**src/rtl/button_event.sv**
```systemverilog
// Turns a debounced switch level into single-cycle press/release/long/repeat
// events plus a "held" level, with an enable that clears all tracking.
module button_event #(
    parameter int WIDTH  = 24,
    parameter int HOLD   = 12_000_000,
    parameter int REPEAT = 3_000_000
) (
    input  logic clk,
    input  logic rst_n,
    input  logic in,
    input  logic en,
    output logic press,
    output logic release_pulse,
    output logic long,
    output logic rpt,
    output logic held
);

    localparam logic [1:0] IDLE = 2'd0;
    localparam logic [1:0] DOWN = 2'd1;
    localparam logic [1:0] HELD = 2'd2;

    localparam logic [WIDTH-1:0] HOLD_LAST   = WIDTH'(HOLD - 1);
    localparam logic [WIDTH-1:0] REPEAT_LAST = WIDTH'((REPEAT > 0) ? (REPEAT - 1) : 0);
    localparam bit               REPEAT_ON   = (REPEAT != 0);

    logic [1:0]       state_q, state_d;
    logic [WIDTH-1:0] cnt_q, cnt_d;
    logic             prev_q, prev_d;
    logic             press_q, press_d;
    logic             release_q, release_d;
    logic             long_q, long_d;
    logic             rpt_q, rpt_d;
    logic             held_q, held_d;

    logic rise;
    logic fall;

    assign rise = in & ~prev_q;
    assign fall = ~in & prev_q;

    always_comb begin
        state_d   = state_q;
        cnt_d     = cnt_q;
        prev_d    = in;
        press_d   = 1'b0;
        release_d = 1'b0;
        long_d    = 1'b0;
        rpt_d     = 1'b0;
        held_d    = held_q;

        if (!en) begin
            state_d = IDLE;
            cnt_d   = '0;
            held_d  = 1'b0;
        end else begin
            case (state_q)
                IDLE: begin
                    cnt_d  = '0;
                    held_d = 1'b0;
                    // Counter starts at 0 on the press cycle so long lands HOLD cycles later.
                    if (rise) begin
                        press_d = 1'b1;
                        state_d = DOWN;
                        held_d  = 1'b1;
                    end
                end
                DOWN: begin
                    if (fall) begin
                        release_d = 1'b1;
                        state_d   = IDLE;
                        cnt_d     = '0;
                        held_d    = 1'b0;
                    end else if (cnt_q == HOLD_LAST) begin
                        long_d  = 1'b1;
                        cnt_d   = '0;
                        state_d = HELD;
                    end else begin
                        cnt_d = cnt_q + 1'b1;
                    end
                end
                HELD: begin
                    if (fall) begin
                        release_d = 1'b1;
                        state_d   = IDLE;
                        cnt_d     = '0;
                        held_d    = 1'b0;
                    end else if (!REPEAT_ON) begin
                        cnt_d = '0;
                    end else if (cnt_q == REPEAT_LAST) begin
                        rpt_d = 1'b1;
                        cnt_d = '0;
                    end else begin
                        cnt_d = cnt_q + 1'b1;
                    end
                end
                default: begin
                    state_d = IDLE;
                    cnt_d   = '0;
                    held_d  = 1'b0;
                end
            endcase
        end
    end

    always_ff @(posedge clk or negedge rst_n) begin
        if (!rst_n) begin
            state_q   <= IDLE;
            cnt_q     <= '0;
            prev_q    <= 1'b0;
            press_q   <= 1'b0;
            release_q <= 1'b0;
            long_q    <= 1'b0;
            rpt_q     <= 1'b0;
            held_q    <= 1'b0;
        end else begin
            state_q   <= state_d;
            cnt_q     <= cnt_d;
            prev_q    <= prev_d;
            press_q   <= press_d;
            release_q <= release_d;
            long_q    <= long_d;
            rpt_q     <= rpt_d;
            held_q    <= held_d;
        end
    end

    assign press         = press_q;
    assign release_pulse = release_q;
    assign long          = long_q;
    assign rpt           = rpt_q;
    assign held          = held_q;

endmodule
```
**config.mk**
```make
export PLATFORM = asap7
export DESIGN_NAME = button_event
export DESIGN_NICKNAME = d
export VERILOG_FILES = /design/src/rtl/button_event.sv
export SDC_FILE = /design/constraint.sdc
export NUM_CORES = 1
export LEC_CHECK = 0
export ABC_AREA = 1
export BUFFER_PORTS_ARGS = -buffer_cell BUFx4_ASAP7_75t_R
export CORE_MARGIN = 3
export CORE_UTILIZATION = 50
export CORNER = WC
export DETAILED_ROUTE_END_ITERATION = 7
export PLACE_DENSITY = 0.69
export SLEW_MARGIN = 0
export SYNTH_ARGS = -nofsm -noshare
export SYNTH_HDL_FRONTEND = slang
export SYNTH_SLANG_ARGS = --single-unit
```
**constraint.sdc**
```tcl
# times in ps, capacitances in fF
create_clock -name clk -period 1045 [get_ports clk]
set_input_delay 52.25 -clock clk [delete_from_list [all_inputs] [get_ports clk]]
set_output_delay 52.25 -clock clk [all_outputs]
set_load 1 [all_outputs]
```
==> reports/summary.txt, run 1 <==
Max Cap Viol - 0
Largest family of logic cells by synthesized area - simple AND/OR/NAND/NOR gates
Post-route ant nets - 0
CTS tree - done
Setup TNS - 0 ps
Seq cells post-synth - 32
Crit share post-route - 57.4%
Share of cells above drive strength 1 - 30.2%
Hold WC Path Type - in -> reg
WL final - 458 microns
Post-CTS sizing - 0
Post-synthesis compound-gate area fraction - 4.67%
# diodes - 0
Max Slew Vio Count - 0
Pwr dens - 1180 nW/um^2
Critical Path AT - 665 ps
CTS Sinks - 32
Critical path required time - 1111 ps
Max VDD drop - 0.321 mV
M4 Wirelength - 28 microns
YS warnings - 1
CP endpoint kind - flop
Synth Flop Type - DFFASRHQNx1
1st-iter DRT viols - 20
Simple-Gate Fraction of Synth Area - 40.0%
Final net count - 255
Final hold vios - 0
Crit-path max FO - 17
DRC viols - 0
Starting Density - 52.1%
CP Class - reg -> reg
Synthesis-to-layout area growth - 13.6%
Final setup viols - 0
Avg Cell Area, Syn - 0.149 sq um
Tot Pwr - 41.2 uW
Worst skew pair latency - 76 ps
Chip width - 13.8 microns
Top-level I/O count - 9
Routed wire per std cell - 1.49 microns
Global-route congestion overflow total - 0
Largest net degree at the start of global routing - 33
Measured slew at the worst slew-check pin - 272 ps
Die height - 13.8 microns
Die footprint - 191 sq um
CTS root buf - BUFx2
Worst Clk Skew - 6.92 ps
M2 wire length - 206 microns
Overall Global Routing Usage - 3.10%
Post-synthesis adder-cell area fraction - 0%
Post-detail-place hpwl - 362 microns
Mapped Cells - 206
Rows - 28
Global-route wire length before repair - 780 microns
Synthesized area - 30.6 sq um
RSZ-0062 raised after global routing - no
Clock Tree Buf Depth - 2
Worst-path clk slew - 48 ps
Final min period - 600 ps
Via density per instance - 5.65
Vias post-DR - 1739
Netlist cell types - 27
Final GP Congestion - 0.543
Startpoint Class - flop
Xor and xnor area share after synthesis - 8.90%
Vias in the first global route - 1563
Total iterations of the first detailed-routing run - 4
# fillers - 325
Core area - 58.8 sq um
Htree depth - 2
Inserted Clock Buffers - 5
Sequential area share after synthesis - 39.6%
M3 WL post-DR - 217 microns
Leakage - 0.334 uW
Max Clock Freq - 1.67 GHz
Ys async rst share - 100%
Max-slew headroom - 15.0%
Status - completed
Port Buf Inserts - 8
power breakdown:
part | total [uW] | switching, uW | internal, uW
registers | 16.1 | 0.128 | 15.9
logic | 2.92 | 1.90 | 0.764
clock network | 22.2 | 9.63 | 12.6
synthesized netlist by cell type (3+ instances only):
library cell,number,area (sq um)
OAI21x1,7,0.816
AND2x2,8,0.700
NOR2x2,25,3.65
NAND3x1,5,0.802
NOR3x1,4,0.642
XOR2x2,11,1.76
XNOR2x2,6,0.962
NOR2x1,27,2.36
INVx1,22,0.962
AO21x1,3,0.262
AND4x1,5,0.510
AND3x1,6,0.525
OR3x1,4,0.350
NAND2x1,23,2.01
AOI21x1,3,0.350
DFFASRHQNx1,32,12.1
path summary, 6_finish.rpt:
check / start / end / slack, ps / depth (start not counted)
max: cnt_q[0] / cnt_q[23] / 445 / 9
min: in / prev_q / 9 / 2
max reg2reg: cnt_q[0] / cnt_q[23] / 445 / 9
min reg2reg: held / held / 100 / 2
max in group asynchronous: rst_n / cnt_q[7] / 994 / 2
min in group asynchronous: rst_n / rpt / 11 / 2
registers in the layout (all words and copies together), names as in the netlist:
name / cells
rpt: 1
press: 1
held: 1
cnt_q: 24
state_q: 2
long: 1
release_pulse: 1
prev_q: 1
kinds of logic after synthesis:
family / after synthesis
xor+xnor: 17
other cells: 1
simple gates: 113
flops: 32
buf+inv: 30
compound gates: 13
cells in the final DEF, fill, tap and decap left out, types with 3 or more instances in the layout:
cell type and instances:
TIEHIx1 32, OAI21x1 7, NAND2x1 23, INVx1 22, NAND3x1 5, NOR3x1 4
BUFx2 9, BUFx4 8, AND2x2 8, OR3x1 4, NOR2x1 27, AND3x1 6
NOR2x2 25, XNOR2x2 6, AND4x1 5, AOI21x1 3, DFFASRHQNx1 32, XOR2x2 11
AO21x1 3
layer usage:
layer	part of all wire, %	track usage, %
M6	0	0
M3	47	5.69
M2	45	7.53
M4	6.1	1.04
M5	1.3	0.746
M7	0	0
metrics by stage:
| stage | std cells | worst slack (ps) | hold slack [ps] | instance area (sq um) | utilization [%] |
|---|---|---|---|---|---|
| 6_report | 308 | 445 | 8.92 | 34.8 | 59.2 |
| 5_1_grt | 308 | 422 | 2.73 | 34.8 | 59.2 |
| 4_1_cts | 307 | 444 | 4.01 | 34.7 | 59.1 |
| 3_5_place_dp | 297 | 452 | 73.8 | 33.6 | 57.2 |
| 3_3_place_gp | 297 | 458 | 73.8 | 33.6 | 57.2 |
| 2_1_floorplan | 237 | 627 | 24.0 | 32.0 | - |
cell type report:
| cell class | instances | area [sq um] | area share [%] |
|---|---|---|---|
| Tap cell | 56 | 1.63 | 4.69 |
| Clock buffer | 8 | 0.948 | 2.72 |
| Timing Repair Buffer | 12 | 1.11 | 3.19 |
| Tie cell | 32 | 1.40 | 4.02 |
| Sequential cell | 32 | 12.1 | 34.9 |
| Multi-Input combinational cell | 143 | 16.4 | 47.2 |
| Inverter | 25 | 1.15 | 3.31 |
worst max-delay path: stages, from the launching register on:
cell         delay, ps
DFFASRHQNx1        128
NOR2x2              36
NAND2x2             34
INVx3               19
NAND2x2             19
NOR2x1              20
AOI21x1             18
OAI21x1             89
BUFx2              169
NOR2x1              50
what timing repair did:
item | in CTS | in global routing
setup buffers | 0 | 0
hold buffers | 2 | 1
endpoints found under the hold margin | 33 | 1
No activity file was read; power rests on OpenSTA's default activity.
==> run 2, diff against run 1 <==
==> constraint.sdc (replaced) <==
# times in ps, capacitances in fF
create_clock -name clk -period 590 [get_ports clk]
set_input_delay 29.5 -clock clk [delete_from_list [all_inputs] [get_ports clk]]
set_output_delay 29.5 -clock clk [all_outputs]
set_load 1 [all_outputs]
==> reports/summary.txt, run 2 (same netlist as run 1, synthesis figures left out) <==
Starting Density - 52.1%
Multi-input gate area - 16.4 sq um
# fillers - 323
Final GP Congestion - 0.538
CTS tree - done
Synthesis-to-layout area growth - 14.4%
Post-route ant nets - 0
Worst setup path start - cnt_q[0]
Max Slew Vio Count - 0
Vias post-DR - 1769
Startpoint Class - flop
Final net count - 258
End point of the critical path - cnt_q[14]
CP Class - reg -> reg
Largest net degree at the start of global routing - 33
Tot Pwr - 72.6 uW
Die height - 13.8 microns
Rows - 28
Max VDD drop - 0.938 mV
Internal reg-to-reg setup slack - 132 ps
Vias in the first global route - 1635
Crit-path max FO - 16
Core area - 58.8 sq um
CTS Sinks - 32
Max Cap Viol - 0
Hold WC Path Type - in -> reg
Register area - 12.1 sq um
R2R depth - 9
Top-level I/O count - 9
Critical path required time - 633 ps
Port Buf Inserts - 8
Worst skew pair latency - 75 ps
RSZ-0062 raised after global routing - no
Final setup viols - 0
Reg2reg start - cnt_q[0]
Most frequent cells in the layout - DFFASRHQNx1, TIEHIx1, NOR2x1
Die footprint - 191 sq um
Leakage - 0.338 uW
Measured slew at the worst slew-check pin - 209 ps
Place WS - 137 ps
Clock Tree Buf Depth - 2
Core Util, Final - 59.6%
Post-CTS sizing - 0
Status - completed
Final min period - 458 ps
Chip width - 13.8 microns
Hold_ws - 9.42 ps
CTS root buf - BUFx2
Global-route congestion overflow total - 0
Global-route wire length before repair - 764 microns
Critical Path AT - 501 ps
Share of cells above drive strength 1 - 31.0%
Overall Global Routing Usage - 3.01%
Via density per instance - 5.69
Setup TNS - 0 ps
WL final - 455 microns
DRC viols - 0
Biggest register - cnt_q
# diodes - 0
Inserted Clock Buffers - 5
Total iterations of the first detailed-routing run - 2
Max-slew headroom - 34.6%
Max Clock Freq - 2.18 GHz
Largest registers - cnt_q (24), state_q (2)
1st-iter DRT viols - 37
Final WS setup - 132 ps
Post-detail-place hpwl - 358 microns
Worst Clk Skew - 7.12 ps
Routed wire per std cell - 1.46 microns
R2r endpoint - cnt_q[14]
Worst-path clk slew - 47 ps
Htree depth - 2
Crit share post-route - 77.7%
Largest register FFs - 24
Pwr dens - 2070 nW/um^2
CP endpoint kind - flop
Final hold vios - 0
## run 2: per-stage QoR
stage / std cells / area, sq um
floorplan: 237 / 32.0
global placement: 298 / 33.7
detailed placement: 298 / 33.7
CTS: 311 / 35.0
global route: 311 / 35.0
finish: 311 / 35.0
## run 2: layout make-up
| type | count | area share (%) |
|---|---|---|
| Clock buffer | 8 | 2.71 |
| Inverter | 25 | 3.29 |
| Multi-Input combinational cell | 143 | 46.9 |
| Sequential cell | 32 | 34.6 |
| Tap cell | 56 | 4.66 |
| Tie cell | 32 | 4.00 |
| Timing Repair Buffer | 15 | 3.83 |
## run 2: how the worst min path moves through the flow
| stage | end | start | slack, ps | depth (start not counted) |
|---|---|---|---|---|
| 3_3_place_gp | prev_q | in | 51 | 1 |
| 4_1_cts | release_pulse | en | 8 | 3 |
| 2_1_floorplan | cnt_q[0] | rst_n | 1 | 0 |
| 3_5_place_dp | prev_q | in | 51 | 1 |
| 5_1_grt | release_pulse | en | 5 | 3 |
| 6_report | release_pulse | en | 9 | 3 |
## run 2: power breakdown
group / internal [uW] / switching (uW)
Combinational: 1.50 / 3.40
Clock: 22.3 / 16.7
Sequential: 28.1 / 0.235
## run 2: worst max-delay path, cell delays in order, from the launching register on
cell and delay, ps:
DFFASRHQNx1 123, NOR2x2 38, NAND2x2 45, INVx3 20, NAND2x2 24, NOR2x1 23
AOI21x1 21, OAI21x1 19, BUFx3 76, NOR2x2 23
## run 2: what timing repair did
item,in CTS,in global routing
hold buffers,5,0
setup endpoints to repair,0,0
endpoints found under the hold margin,35,0
setup buffers,0,0
## run 2: per-layer routing
metal | wire length [microns] | GRT usage, % | vias to the layer above
M7 | 0 | 0 | -
M6 | 0 | 0 | 0
M5 | 5 | 0.684 | 0
M4 | 29 | 1.16 | 8
M3 | 226 | 5.77 | 69
M2 | 193 | 6.93 | 992
M1 | - | - | 700
==> run 3, diff against run 2 <==
--- a/config.mk
+++ b/config.mk
@@ -5,7 +5,7 @@
 export SDC_FILE = /design/constraint.sdc
 export NUM_CORES = 1
 export LEC_CHECK = 0
-export ABC_AREA = 1
+export ABC_AREA = 0
 export BUFFER_PORTS_ARGS = -buffer_cell BUFx4_ASAP7_75t_R
 export CORE_MARGIN = 3
 export CORE_UTILIZATION = 50
==> constraint.sdc (replaced) <==
# times in ps, capacitances in fF
create_clock -name clk -period 430 [get_ports clk]
set_input_delay 21.5 -clock clk [delete_from_list [all_inputs] [get_ports clk]]
set_output_delay 21.5 -clock clk [all_outputs]
set_load 1 [all_outputs]
==> reports/summary.txt, run 3 <==
Status - finished, violations left
Failing checks - setup timing
Final GP Congestion - 0.508
Post-synth top area cell - DFFASRHQNx1
1st-iter DRT viols - 39
R2R depth - 5
Crit share post-route - 108%
Post-Layout Inst Area - 31.0 sq um
YS warnings - 1
Max Clock Freq - 2.15 GHz
End point of the critical path - cnt_q[23]
Worst setup path start - cnt_q[1]
CP endpoint kind - flop
Biggest register - cnt_q
Post-route ant nets - 0
Seq cells post-synth - 32
Max Slew Vio Count - 0
Place WS - -28.6 ps
Final min period - 465 ps
Startpoint Class - flop
CTS root buf - BUFx2
# diodes - 0
DRC viols - 0
Synth Flop Type - DFFASRHQNx1
Placed cell area - 29.1 sq um
Synthesized area - 23.8 sq um
Final setup viols - 26
Vias post-DR - 1676
Top-level I/O count - 9
Global-route wire length before repair - 733 microns
CTS Sinks - 32
Avg Cell Area, Syn - 0.156 sq um
Largest net degree at the start of global routing - 33
Tot Pwr - 88.3 uW
Worst-path clk slew - 43 ps
Overall Global Routing Usage - 3.37%
Chip width - 12.9 microns
Rows - 24
Starting Density - 53.5%
Min-delay src - en
Vias in the first global route - 1596
Leakage - 0.372 uW
Port Buf Inserts - 8
Routed wire per std cell - 1.57 microns
Top cells by area, synth - DFFASRHQNx1, OR4x1, AND2x4
Inserted Clock Buffers - 5
Critical Path Max Stage Delay - 105 ps
Clock Tree Buf Depth - 2
Reg2reg start - cnt_q[1]
Post-detail-place hpwl - 331 microns
Max VDD drop - 0.690 mV
Critical path required time - 474 ps
CP Class - reg -> reg
R2r endpoint - cnt_q[23]
Top-count cell post-synth - DFFASRHQNx1
Total iterations of the first detailed-routing run - 2
Measured slew at the worst slew-check pin - 214 ps
Critical Path AT - 509 ps
Ys async rst share - 100%
Largest registers - cnt_q (24), state_q (2)
Crit path max-delay cell type - DFFASRHQNx1
Htree depth - 2
RSZ-0062 raised after global routing - yes
Mapped Cells - 153
CTS tree - done
Most Frequent Cell on Critical Path - OR4x1
Max-slew headroom - 33.0%
Max Cap Viol - 0
Sequential area share after synthesis - 51.0%
WL final - 449 microns
# fillers - 222
Die footprint - 166 sq um
Global-route congestion overflow total - 0
Most frequent cells in the layout - BUFx2, DFFASRHQNx1, TIEHIx1
Netlist cell types - 23
Core area - 44.4 sq um
Worst skew pair latency - 75 ps
Final net count - 241
Largest register FFs - 24
Pwr dens - 2850 nW/um^2
Die height - 12.9 microns
Worst Clk Skew - 8.79 ps
Hold WC Path Type - in -> reg
Share of the synthesized area in the top cell type - 51.0%
Crit-path max FO - 7
Final WS setup - -34.5 ps
Most common cell after layout, fill and taps aside - BUFx2
Final hold vios - 0
CP cell instances - OR5x1 > OR4x1 > OR4x1 > XOR2x2 > AND2x4
Via density per instance - 5.86
Synthesis-to-layout area growth - 30.3%
Share of cells above drive strength 1 - 41.6%
Commonest cells post-synth - DFFASRHQNx1, INVx1, OR4x1
Internal reg-to-reg setup slack - -35 ps
run 3: cell count changes after synthesis, sizes merged, moves of 7 or more:
| cell | previous run | this run |
|---|---|---|
| OR4 | 1 | 15 |
| NAND2 | 25 | 9 |
| NOR2 | 52 | 2 |
| OR3 | 4 | 11 |
| AND3 | 6 | 19 |
run 3: final cells by class:
type                       instances  area (sq um)  share of cell area [%]
sequential                        32          12.1                    39.1
multi-input combinational         95          10.3                    33.1
timing repair buffer              51          4.24                    13.7
tap                               48          1.40                    4.51
tie                               32          1.40                    4.51
inverter                          20         0.875                    2.82
clock buffer                       8         0.685                    2.21
run 3: cell families after synthesis:
logic type,after synthesis,share of synthesized area (%)
other,1,0.184
AOI/OAI and AO/OA,10,4.78
xor gates and xnor gates,9,6.07
and+or+nand+nor,76,32.1
buffers and inverters,25,5.88
DFF,32,51.0
run 3: per-stage QoR:
stage                     setup TNS [ps]  cells  util (%)  hold WS (ps)
after floorplan                     -950    184         -         -6.75
after global placement              -384    264      65.5          43.5
after detailed placement            -550    264      65.5          44.1
after CTS                           -670    280      68.4          6.84
after global routing                -818    286      69.8          2.44
final                               -634    286      69.8          8.73
run 3: report_power, final:
group          switching [uW]  internal (uW)  total (uW)  leakage (uW)
registers               0.406           38.8        39.2        0.0586
clock network            21.5           18.8        40.3       0.00990
logic                    5.32           3.17        8.79         0.303
run 3: timing repair:
item	CTS	global route
pin swaps	0	4
setup buffers	3	5
cloned	0	1
endpoints found under the setup margin	25	26
hold buffers	5	0
resized for setup	1	8
endpoints found under the hold margin	36	0
run 3: layer usage:
layer | vias to the layer above | wire length [microns] | part of all wire, % | global-route usage, %
M4 | 14 | 36 | 8.0 | 1.29
M6 | 0 | 0 | 0 | 0
M7 | - | 0 | 0 | 0
M2 | 925 | 157 | 35 | 6.64
M3 | 88 | 242 | 54 | 7.24
M1 | 649 | - | - | -
M5 | 0 | 13 | 2.9 | 1.12
run 3: worst min-delay path by stage:
stage | endpoint | slack (ps) | depth (start not counted)
floorplan | cnt_q[0] | -7 | 0
global placement | prev_q | 43 | 1
detailed placement | prev_q | 44 | 1
CTS | release_pulse | 7 | 3
global route | release_pulse | 2 | 3
finish | release_pulse | 9 | 3
run 3: critical path: cells and delay by family (launching register included):
kind             cells  cell delay [ps]
AND/OR/NAND/NOR      4              275
flip-flops           1              105
XOR/XNOR             1               55
